## src/rtl/fifo_pkg.sv

```systemverilog
// Shared state encoding and fifo timing constants for the fifo read-side controller.
package fifo_pkg;

  typedef enum logic [1:0] {
    IDLE  = 2'b00,
    RUN   = 2'b01,
    FLUSH = 2'b10
  } state_e;

  // Cycles between fifo_rd_en_o and the matching word on fifo_dout_i.
  localparam int FIFO_RD_LAT = 1;

endpackage

```

## src/rtl/fifo_reader_if.sv

```systemverilog
// Fifo read port plus downstream stream, bundled for the reader (master) and its peers (slave).
interface fifo_reader_if #(
  parameter int WIDTH = 8
);

  logic             fifo_rd_en_o;
  logic             fifo_empty_i;
  logic [WIDTH-1:0] fifo_dout_i;
  logic             m_valid_o;
  logic [WIDTH-1:0] m_data_o;
  logic             m_ready_i;

  // Stream: a word moves on every edge where m_valid_o && m_ready_i; once raised,
  // m_valid_o and m_data_o hold until accepted, unless a flush discards the word.
  modport master (
    output fifo_rd_en_o, m_valid_o, m_data_o,
    input  fifo_empty_i, fifo_dout_i, m_ready_i
  );

  modport slave (
    input  fifo_rd_en_o, m_valid_o, m_data_o,
    output fifo_empty_i, fifo_dout_i, m_ready_i
  );

endinterface

```

## src/rtl/fifo_reader_skid.sv

```systemverilog
// Two-entry in-order buffer absorbing the fifo read latency; head is the registered output word.
module fifo_reader_skid #(
  parameter int WIDTH = 8
) (
  input  logic             clk_i,
  input  logic             reset_ni,
  input  logic             clear,
  input  logic             push,
  input  logic             pop,
  input  logic [WIDTH-1:0] din,
  output logic [1:0]       occ,
  output logic [WIDTH-1:0] head
);

  logic [WIDTH-1:0] tail;

  always_ff @(posedge clk_i or negedge reset_ni) begin
    if (!reset_ni) begin
      occ  <= 2'd0;
      head <= '0;
      tail <= '0;
    end else if (clear) begin
      occ <= 2'd0;
    end else begin
      case ({push, pop})
        2'b10: begin
          if (occ == 2'd0) head <= din;
          else             tail <= din;
          occ <= occ + 2'd1;
        end
        2'b01: begin
          // Head keeps its last value when the buffer empties.
          if (occ == 2'd2) head <= tail;
          occ <= occ - 2'd1;
        end
        2'b11: begin
          if (occ == 2'd2) begin
            head <= tail;
            tail <= din;
          end else begin
            head <= din;
          end
        end
        default: ;
      endcase
    end
  end

endmodule

```

## src/rtl/fifo_reader.sv

```systemverilog
// Fifo read-side controller: pops the fifo, streams words out through a skid buffer,
// and can flush (drain and discard) the fifo while counting delivered and dropped words.
module fifo_reader
  import fifo_pkg::*;
#(
  parameter int WIDTH = 8,
  parameter int CNT_W = 16
) (
  input  logic             clk_i,
  input  logic             reset_ni,
  input  logic             enable_i,
  input  logic             flush_i,
  fifo_reader_if.master    bus,
  output logic             busy_o,
  output logic [CNT_W-1:0] deliv_cnt_o,
  output logic [CNT_W-1:0] drop_cnt_o,
  output logic [1:0]       state_o
);

  state_e                 state;
  logic [FIFO_RD_LAT-1:0] inflight;
  logic [1:0]             occ;
  logic [WIDTH-1:0]       head;
  logic                   accept;
  logic                   enter_flush;
  logic                   push;
  logic                   rd_en;
  logic [2:0]             pending;
  logic [CNT_W-1:0]       drop_inc;

  assign accept      = bus.m_valid_o && bus.m_ready_i;
  assign enter_flush = flush_i && (state != FLUSH);
  assign push        = inflight[0] && (state != FLUSH) && !enter_flush;
  assign pending     = {1'b0, occ} + {2'b00, inflight[0]};

  // A full buffer may still issue a read when its head leaves this cycle; that keeps
  // the stream at one word per cycle without ever overfilling the two entries.
  always_comb begin
    rd_en = 1'b0;
    case (state)
      RUN:     rd_en = enable_i && !bus.fifo_empty_i && ((pending < 3'd2) || accept);
      FLUSH:   rd_en = !bus.fifo_empty_i;
      default: rd_en = 1'b0;
    endcase
  end

  always_comb begin
    drop_inc = '0;
    if (enter_flush)
      drop_inc = CNT_W'(occ) - CNT_W'(accept) + CNT_W'(inflight[0]);
    else if ((state == FLUSH) && inflight[0])
      drop_inc = CNT_W'(1);
  end

  always_ff @(posedge clk_i or negedge reset_ni) begin
    if (!reset_ni) begin
      state       <= IDLE;
      inflight    <= '0;
      deliv_cnt_o <= '0;
      drop_cnt_o  <= '0;
    end else begin
      inflight   <= rd_en;
      drop_cnt_o <= drop_cnt_o + drop_inc;
      if (accept) deliv_cnt_o <= deliv_cnt_o + CNT_W'(1);
      case (state)
        IDLE: begin
          if (flush_i)       state <= FLUSH;
          else if (enable_i) state <= RUN;
        end
        RUN: begin
          if (flush_i)                         state <= FLUSH;
          else if (!enable_i && !inflight[0])  state <= IDLE;
        end
        FLUSH: begin
          if (bus.fifo_empty_i && !inflight[0]) state <= IDLE;
        end
        default: state <= IDLE;
      endcase
    end
  end

  fifo_reader_skid #(.WIDTH(WIDTH)) u_skid (
    .clk_i    (clk_i),
    .reset_ni (reset_ni),
    .clear    (enter_flush),
    .push     (push),
    .pop      (accept),
    .din      (bus.fifo_dout_i),
    .occ      (occ),
    .head     (head)
  );

  assign bus.fifo_rd_en_o = rd_en;
  assign bus.m_valid_o    = (occ != 2'd0) && (state != FLUSH);
  assign bus.m_data_o     = head;
  assign busy_o           = (state == FLUSH) || (occ != 2'd0) || inflight[0];
  assign state_o          = state;

endmodule

```

## src/flat_wrapper.sv

```systemverilog
// flat-port wrapper written by rule: the top's interface ports become plain ports
module fifo_reader_flat import fifo_pkg::*;
#(
  parameter int WIDTH = 8,
  parameter int CNT_W = 16
)
  (clk_i, reset_ni, enable_i, flush_i, busy_o, deliv_cnt_o, drop_cnt_o, state_o, bus_fifo_rd_en_o, bus_m_valid_o, bus_m_data_o, bus_fifo_empty_i, bus_fifo_dout_i, bus_m_ready_i);
  fifo_reader_if #(.WIDTH(WIDTH)) bus_i ();
  input  logic clk_i;
  input  logic reset_ni;
  input  logic enable_i;
  input  logic flush_i;
  output logic busy_o;
  output logic [CNT_W-1:0] deliv_cnt_o;
  output logic [CNT_W-1:0] drop_cnt_o;
  output logic [1:0] state_o;
  output wire logic [$bits(bus_i.fifo_rd_en_o)-1:0] bus_fifo_rd_en_o;
  output wire logic [$bits(bus_i.m_valid_o)-1:0] bus_m_valid_o;
  output wire logic [$bits(bus_i.m_data_o)-1:0] bus_m_data_o;
  input wire logic [$bits(bus_i.fifo_empty_i)-1:0] bus_fifo_empty_i;
  input wire logic [$bits(bus_i.fifo_dout_i)-1:0] bus_fifo_dout_i;
  input wire logic [$bits(bus_i.m_ready_i)-1:0] bus_m_ready_i;
  assign bus_fifo_rd_en_o = bus_i.fifo_rd_en_o;
  assign bus_m_valid_o = bus_i.m_valid_o;
  assign bus_m_data_o = bus_i.m_data_o;
  assign bus_i.fifo_empty_i = bus_fifo_empty_i;
  assign bus_i.fifo_dout_i = bus_fifo_dout_i;
  assign bus_i.m_ready_i = bus_m_ready_i;
  fifo_reader #(.WIDTH(WIDTH), .CNT_W(CNT_W)) u_core (.clk_i(clk_i), .reset_ni(reset_ni), .enable_i(enable_i), .flush_i(flush_i), .bus(bus_i), .busy_o(busy_o), .deliv_cnt_o(deliv_cnt_o), .drop_cnt_o(drop_cnt_o), .state_o(state_o));
endmodule
```

## config.mk

```make
export PLATFORM = ihp-sg13g2
export DESIGN_NAME = fifo_reader_flat
export DESIGN_NICKNAME = d
export VERILOG_FILES = /design/src/rtl/fifo_pkg.sv /design/src/rtl/fifo_reader_if.sv /design/src/rtl/fifo_reader_skid.sv /design/src/rtl/fifo_reader.sv /design/src/flat_wrapper.sv
export SDC_FILE = /design/constraint.sdc
export NUM_CORES = 1
export LEC_CHECK = 0
export ABC_AREA = 1
export BUFFER_PORTS_ARGS = -buffer_cell sg13g2_buf_4
export CORE_UTILIZATION = 40
export CTS_CLUSTER_DIAMETER = 80
export CTS_CLUSTER_SIZE = 6
export DETAILED_ROUTE_END_ITERATION = 6
export PLACE_DENSITY_LB_ADDON = 0.1
export SLEW_MARGIN = 20
export SYNTH_ARGS = -nofsm -noshare
export SYNTH_HDL_FRONTEND = slang
export SYNTH_SLANG_ARGS = --single-unit
```

## constraint.sdc

```tcl
create_clock -name clk_i -period 6.4 [get_ports clk_i]
set_clock_uncertainty 0.2 [all_clocks]
set_input_delay 0.32 -clock clk_i [delete_from_list [all_inputs] [get_ports clk_i]]
set_output_delay 0.32 -clock clk_i [all_outputs]
set_load 0.1 [all_outputs]
```

==> results.txt, run 1 <==
drt pass-1 iters: 4
I/O pins: 59
post-route non-filler standard cell count: 340
antenna violations before repair: 0
r2r endpoint: u_core.drop_cnt_o[15]
Worst Setup Start Kind: register
Iteration-0 DRC Markers: 80
Die Area: 19,800 sq um
Layout area overhead: 23.5%
RSZ-0062 raised after global routing: no
postcts setup bufs: 0
final setup fails: 0
Logic pwr share: 0.431
Core Region: 10,700 sq um
routed len/inst: 20.8 microns
vias in the first global route: 1,881
Placement Cell Area: 5360 sq um
Slew HR: 0.891
Clock transition at path regs: 50 ps
Critical Path Source: u_core.u_skid.occ[0]
Sink Count: 53
share of layout cells above drive strength 1: 0.229
switching fraction of total power: 0.405
Max Cap Viol: 0
Worst Path Required: 6320 ps
port bufs: 58
P_int: 813 uW
# rows: 27
largest net degree at the start of global routing: 9
Netlist Area Pre-Place: 4460 sq um
# diodes: 0
die height: 141 microns
clock latency on the worst-skew pair: 230 ps
pins over their fanout limit: 0
peak supply drop: 2870 uV
die extent in x: 141 microns
Leak: 359 nW
crit path to: u_core.drop_cnt_o[15]
post-layout net count: 353
grt total ovfl: 0
post_cts resized: 0
Hold Crit Class: in -> reg
simple logic cell fraction of the synthesized area: 0.177
Root Buffer: buf_4
Residual DRC: 0
Starting Density: 0.416
Synth warnings: 1
Max clock buf depth: 2
Seq/Total Area, Yosys: 0.582
CTS hold repair buffers: 0
first-pass GRT wire length: 11.8 mm
Worst-Margin Slew: 272 ps
number of vias per cell: 5.22
routed vias: 1,775
Final Slew Violations: 0
Max Freq: 365 MHz
Final Hold Vio Count: 0
cell area power density: 248 nW/um^2
xor and xnor area share after synthesis: 0.0847
design area: 5500 sq um
gpl congestion: 0.478
#FFs+latches synth: 53
worst reg2reg path depth: 20
WL final: 7.08 mm
tap cells: 0
min Tclk post-route: 2740 ps
Total GRT Usage: 0.0530
fin crit share: 0.428
Mapped Avg Cell Area: 17.1 sq um
Switch Pwr: 554 uW
CP Max Fanout: 6
WS Path Type: reg -> reg
R2R Path Start: u_core.u_skid.occ[0]
H-tree levels: 3
Crit. End Element: register
Final TNS setup: 0 ps
run status: completed
HPWL after DPL: 5.59 mm
Post-Syn Instances: 261
Clk pwr share: 0.090
CTS tree: built
TritonCTS Buffers: 9
largest family of logic cells by synthesized area: simple AND/OR/NAND/NOR gates
Compound-Gate Fraction of Synth Area: 0.0997
multiplexer share of the synthesized area: 0
reg2reg setup slack: 3660 ps
min-delay src: bus_fifo_dout_i[0]
worst path arrival time: 2660 ps
synth unique cells: 24
part of the power in registers: 0.478
Syn Nets: 275
Final ANT Viol Nets: 0
placed cell count: 328
[through the flow]
step | worst slack, ps | hold WS [ps] | utilization | total power, mW
finish | 3660 | 69.6 | 0.513 | 1.37
detailed placement | 3650 | 79.1 | 0.499 | 1.26
floorplan | 3730 | 68.7 | - | 1.10
global placement | 3760 | 78.1 | 0.499 | 1.25
CTS | 3640 | 57.2 | 0.513 | 1.38
global route | 3330 | 50.9 | 0.513 | 1.43
[power by group through the flow]
stage	clock, mW	combinational [mW]	sequential, mW
after floorplan	0	0.189	0.907
after global placement	0	0.591	0.660
after detailed placement	0	0.594	0.662
after CTS	0.129	0.596	0.656
after global routing	0.141	0.626	0.666
final	0.123	0.590	0.654
[kinds of logic (layout without fill, tap and decap cells)]
kind of cell / count (synthesis) / after routing
AO/OA/AOI/OAI: 48 / 48
buffers and inverters: 41 / 120
XOR/XNOR: 26 / 26
AND/OR/NAND/NOR: 93 / 93
flip-flops: 53 / 53
[synthesized netlist by cell type]
cell      count  share of area
nand2_2       5          0.012
xor2_1       10          0.033
inv_4         2         0.0049
o21ai_1      19          0.039
a21oi_1      27          0.055
nor3_1        4         0.0081
nand3_1      10          0.020
buf_4         1         0.0033
nor4_1        1         0.0024
and2_1        2         0.0041
inv_1        33          0.040
xnor2_1      16          0.052
nor2_1       29          0.047
nor2b_1       7          0.014
a221oi_1      1         0.0033
inv_2         1         0.0016
dfrbpq_1     53           0.58
buf_1         4         0.0065
nor2_2        1         0.0024
a21o_1        1         0.0028
nand4_1       6          0.015
nand3b_1      1         0.0028
nor3_2        2         0.0073
nand2_1      25          0.041
[how the worst min path moves through the flow]
stage	to	depth (start not counted)
floorplan	u_core.u_skid.tail[0]	2
global placement	u_core.u_skid.tail[5]	2
detailed placement	u_core.deliv_cnt_o[15]	1
CTS	u_core.inflight	2
global route	u_core.inflight	2
finish	u_core.u_skid.tail[0]	3
[critical path, cell delays in order, from the launching register on]
cell	delay [ps]
dfrbpq_1	280
inv_4	70
nand2_1	50
nand3_1	130
buf_1	170
nand2_2	50
nand2_1	60
nand2_2	40
nand3_1	70
nand2_1	70
nand2_2	60
o21ai_1	130
nand2_1	90
nand2_2	50
nand4_1	190
nor3_2	170
nand4_1	280
nor3_2	220
nand3_1	150
nand2_1	60
nand2_1	40
[layer usage]
metal	routed length, microns	vias up	track usage
Metal4	0	0	0
Metal1	-	1037	-
Metal3	3230	0	0.0853
Metal5	0	-	0
Metal2	3860	738	0.132
[layout make-up]
cell class	count	area (sq um)
multi-input combinational	167	1610
clock buffer	9	131
inverter	36	209
timing repair buffer	72	943
sequential	53	2600
fill	618	5220
clock inverter	3	16.3
[flip-flops by register name (all words and copies together) (netlist names)]
name,flops
u_core.deliv_cnt_o,16
u_core.drop_cnt_o,16
u_core.inflight,1
u_core.state_o,2
u_core.u_skid.head,8
u_core.u_skid.occ,2
u_core.u_skid.tail,8
[layout by cell type (no fill, tap or decap), types with 2 or more instances in the layout]
master and instances:
nor3_2 2, xnor2_1 16, nand2_1 25, inv_1 36, and2_1 2, nor2_1 29
o21ai_1 19, dfrbpq_1 53, a21oi_1 27, nor2b_1 7, nand2_2 5, nand3_1 10
nor3_1 4, xor2_1 10, nand4_1 6, buf_1 14, inv_4 2, buf_4 67
No activity file was read; power rests on OpenSTA's default activity.
==> inputs of run 2 (changes only) <==
==> constraint.sdc (replaced) <==
create_clock -name clk_i -period 2.7 [get_ports clk_i]
set_clock_uncertainty 0.2 [all_clocks]
set_input_delay 0.135 -clock clk_i [delete_from_list [all_inputs] [get_ports clk_i]]
set_output_delay 0.135 -clock clk_i [all_outputs]
set_load 0.1 [all_outputs]
==> results.txt, run 2 (synthesized netlist as in run 1, its figures left out) <==
run status: completed
most common cell after layout, fill and taps aside: buf_4
WL final: 7.55 mm
highest-count cells in the layout ignoring fill and taps: buf_4 (68), dfrbpq_1 (51), inv_1 (36), nor2_1 (29), a21oi_1 (27)
share of layout cells above drive strength 1: 0.228
WS Path Type: reg -> reg
Worst Path Required: 2610 ps
hold path cells: 5
Core Region: 10,700 sq um
# rows: 27
H-tree levels: 3
Hold Crit Class: in -> reg
CTS tree: built
grt total ovfl: 0
crit path buf inv count: 4
Final TNS setup: 0 ps
Total GRT Usage: 0.0546
CP Max Fanout: 5
Max Freq: 407 MHz
worst reg2reg path depth: 20
Final Hold Vio Count: 0
Top delay family on crit path: simple AND/OR/NAND/NOR gates
port bufs: 58
Final Slew Violations: 0
tap cells: 0
r2r endpoint: u_core.drop_cnt_o[13]
Slew HR: 0.834
routed len/inst: 21.0 microns
WP depth: 20
Worst-Margin Slew: 416 ps
Layout area overhead: 29.7%
worst-path cell chain: inv_4, nand2_2, nand3_1, buf_4, nand2_2, nand2_1, nand2_2, nand3_1, nand2_1, nand2_2, o21ai_1, nand2_1, nand2_2, nand4_1, buf_2, nor3_2, nand4_1, nor3_2, buf_1, xor2_1
I/O pins: 59
Iteration-0 DRC Markers: 100
HPWL after DPL: 5.72 mm
worst path arrival time: 2370 ps
Hold EP: u_core.u_skid.tail[7]
# diodes: 0
first-pass GRT wire length: 12.0 mm
peak supply drop: 19,400 uV
Worst Setup Start Kind: register
final setup fails: 0
biggest regs: u_core.deliv_cnt_o x16, u_core.drop_cnt_o x16
pins over their fanout limit: 0
Clock transition at path regs: 50 ps
clock latency on the worst-skew pair: 240 ps
min-delay src: bus_m_ready_i
gpl congestion: 0.483
Root Buffer: buf_4
fin crit share: 0.911
Setup WS post-layout: 241 ps
Starting Density: 0.416
routed vias: 1,920
number of vias per cell: 5.35
Max stage delay on crit path: 240 ps
Sink Count: 53
post-layout net count: 372
Max Cap Viol: 0
vias in the first global route: 1,984
die height: 141 microns
Final ANT Viol Nets: 0
TritonCTS Buffers: 9
R2R Path Start: u_core.state_o[0]
min Tclk post-route: 2460 ps
Crit. End Element: register
Max clock buf depth: 2
Leak: 345 nW
antenna violations before repair: 0
die extent in x: 141 microns
cell area power density: 567 nW/um^2
reg2reg setup slack: 240 ps
drt pass-1 iters: 4
Residual DRC: 0
largest net degree at the start of global routing: 9
Worst path slowest cell: dfrbpq_1
cell mode on critical path: nand2_2
Die Area: 19,800 sq um
pre-CTS setup slack: 196 ps
[run 2: through the flow]
stage	utilization	instance area [sq um]	instances	total power [mW]	hold WS (ps)
floorplan	-	4460	261	2.60	32.0
global placement	0.500	5370	329	2.97	79.5
detailed placement	0.500	5370	329	2.98	75.1
CTS	0.535	5740	355	3.30	10.3
global route	0.539	5780	359	3.43	18.6
finish	0.539	5780	359	3.28	13.0
[run 2: worst min-delay path: stages]
cell and delay, ps:
buf_4 70, o21ai_1 50, nand2_1 50, nand2_1 50, o21ai_1 40
[run 2: metal layers]
metal	routed length, microns	global-route usage	vias up	share of wire
Metal5	0	0	-	0
Metal4	98	0	0	0.013
Metal3	3280	0.0866	24	0.43
Metal2	4180	0.138	818	0.55
Metal1	-	-	1078	-
[run 2: timing repair]
item	CTS	global route
hold buffers	14	0
resized for setup	0	2
setup buffers	0	4
setup endpoints to repair	0	4
endpoints found under the hold margin	23	0
[run 2: cell type report]
class / instances / area [sq um]
Clock buffer: 9 / 131
Fill cell: 607 / 4950
Sequential cell: 53 / 2600
Timing Repair Buffer: 91 / 1220
Clock inverter: 3 / 16.3
Multi-Input combinational cell: 167 / 1610
Inverter: 36 / 209
[run 2: how the worst max path moves through the flow]
stage | start | to | slack [ps]
after floorplan | u_core.state_o[0] | u_core.drop_cnt_o[15] | 30
after global placement | u_core.u_skid.occ[0] | u_core.drop_cnt_o[15] | 270
after detailed placement | u_core.u_skid.occ[0] | u_core.drop_cnt_o[15] | 200
after CTS | u_core.u_skid.occ[0] | u_core.drop_cnt_o[15] | 180
after global routing | u_core.state_o[0] | u_core.drop_cnt_o[15] | -3
final | u_core.state_o[0] | u_core.drop_cnt_o[13] | 240
[run 2: where the power goes]
part           switching, mW  internal (mW)
clock                  0.169          0.126
sequential             0.137           1.42
combinational           1.02          0.409
total                   1.32           1.95
==> inputs of run 3 (changes only) <==
--- a/config.mk
+++ b/config.mk
@@ -11,7 +11,6 @@
 export CTS_CLUSTER_DIAMETER = 80
 export CTS_CLUSTER_SIZE = 6
 export DETAILED_ROUTE_END_ITERATION = 6
-export PLACE_DENSITY_LB_ADDON = 0.1
 export SLEW_MARGIN = 20
 export SYNTH_ARGS = -nofsm -noshare
 export SYNTH_HDL_FRONTEND = slang
==> results.txt, run 3 (synthesized netlist as in run 1, its figures left out) <==
Leak: 344 nW
Root Buffer: buf_4
FF/Latch Area: 2600 sq um
Clock transition at path regs: 50 ps
Metal2 wire length: 3.98 mm
routed wl Metal3: 3.24 mm
Total GRT Usage: 0.0542
part of the power in registers: 0.476
Final ANT Viol Nets: 0
WS Path Type: reg -> reg
TritonCTS Buffers: 9
WL final: 7.34 mm
highest-count cells in the layout ignoring fill and taps: buf_4 (67), dfrbpq_1 (50), inv_1 (36), nor2_1 (29), a21oi_1 (27)
# diodes: 0
HPWL after DPL: 5.65 mm
Hold Crit Class: in -> reg
worst path arrival time: 2350 ps
final setup fails: 0
cell area power density: 562 nW/um^2
port bufs: 58
Core Region: 10,700 sq um
Sink Count: 53
Worst-Margin Slew: 504 ps
Die Area: 19,800 sq um
Clk pwr share: 0.088
grt total ovfl: 0
H-tree levels: 3
post-route non-filler standard cell count: 362
Iteration-0 DRC Markers: 112
Worst Path Required: 2620 ps
Slew HR: 0.799
tap cells: 0
Residual DRC: 0
Worst Setup Start Kind: register
Max clock buf depth: 2
largest net degree at the start of global routing: 9
post-layout net count: 375
die height: 141 microns
CP Max Fanout: 6
P_int: 1.95 mW
final hold slack: 27.0 ps
Final TNS setup: 0 ps
Multi-input gate area: 1620 sq um
antenna violations before repair: 0
Layout area overhead: 30.2%
Switch Pwr: 1.31 mW
Crit. End Element: register
Starting Density: 0.416
peak supply drop: 10,600 uV
vias in the first global route: 1,994
placed cell count: 329
gpl congestion: 0.487
fin crit share: 0.901
pins over their fanout limit: 0
share of layout cells above drive strength 1: 0.229
CTS tree: built
Max Freq: 411 MHz
number of vias per cell: 5.36
die extent in x: 141 microns
run status: completed
Max Cap Viol: 0
routed vias: 1,940
min Tclk post-route: 2430 ps
most common cell after layout, fill and taps aside: buf_4
I/O pins: 59
# rows: 27
Final Hold Vio Count: 0
Logic pwr share: 0.436
Util after Layout: 0.541
routed len/inst: 20.3 microns
filler instances: 608
biggest regs: u_core.deliv_cnt_o x16, u_core.drop_cnt_o x16
clock latency on the worst-skew pair: 230 ps
switching fraction of total power: 0.402
Final Slew Violations: 0
reg2reg setup slack: 270 ps
drt pass-1 iters: 4
first-pass GRT wire length: 11.9 mm
routed length on Metal4: 114 microns
run 3: path summary, 6_finish.rpt:
check | startpoint | end | cells after the start
max in group asynchronous | reset_ni | u_core.deliv_cnt_o[1] | 4
max reg2reg | u_core.u_skid.occ[0] | u_core.drop_cnt_o[15] | 19
max | u_core.u_skid.occ[0] | u_core.drop_cnt_o[15] | 19
min reg2reg | u_core.deliv_cnt_o[15] | u_core.deliv_cnt_o[15] | 1
min | bus_m_ready_i | u_core.u_skid.tail[0] | 4
min in group asynchronous | reset_ni | u_core.u_skid.head[5] | 2
run 3: routing by layer:
layer | share of wire | GRT usage | up-vias
Metal3 | 0.44 | 0.0862 | 30
Metal1 | - | - | 1082
Metal5 | 0 | 0 | -
Metal4 | 0.016 | 0 | 0
Metal2 | 0.54 | 0.137 | 828
run 3: final cells by class:
type,count,area share
Sequential cell,53,0.448
Multi-Input combinational cell,167,0.278
Timing Repair Buffer,94,0.212
Inverter,36,0.0359
Clock buffer,9,0.0225
Clock inverter,3,0.00281
run 3: power groups by stage:
stage,Sequential [mW],Combinational (mW),Clock [mW]
2_1_floorplan,2.15,0.449,0
3_3_place_gp,1.57,1.40,0
3_5_place_dp,1.57,1.41,0
4_1_cts,1.56,1.43,0.299
5_1_grt,1.58,1.51,0.327
6_report,1.55,1.42,0.287
run 3: critical path, stage by stage, from the launching register on:
cell,delay [ps]
dfrbpq_2,240
inv_4,50
nand2_1,50
nand3_1,160
nand2_2,60
nand2_1,70
nand2_2,40
nand3_1,70
nand2_1,70
nand2_2,60
o21ai_1,120
nand2_1,80
nand2_2,50
nand4_1,160
nor3_2,170
nand4_1,200
nor3_2,180
buf_2,120
nand4_1,90
nand2_1,60
run 3: repair_timing:
| action | in CTS | in global routing |
|---|---|---|
| endpoints found under the hold margin | 21 | 0 |
| hold buffers | 14 | 0 |
| setup buffers | 0 | 7 |
| setup endpoints to repair | 0 | 4 |
| resized for setup | 0 | 4 |
run 3: through the flow:
step | total power [mW] | cell area (sq um) | worst slack (ps)
floorplan | 2.60 | 4460 | 31.2
global placement | 2.96 | 5370 | 285
detailed placement | 2.98 | 5370 | 194
CTS | 3.29 | 5740 | 151
global route | 3.42 | 5810 | -8.25
finish | 3.27 | 5810 | 267
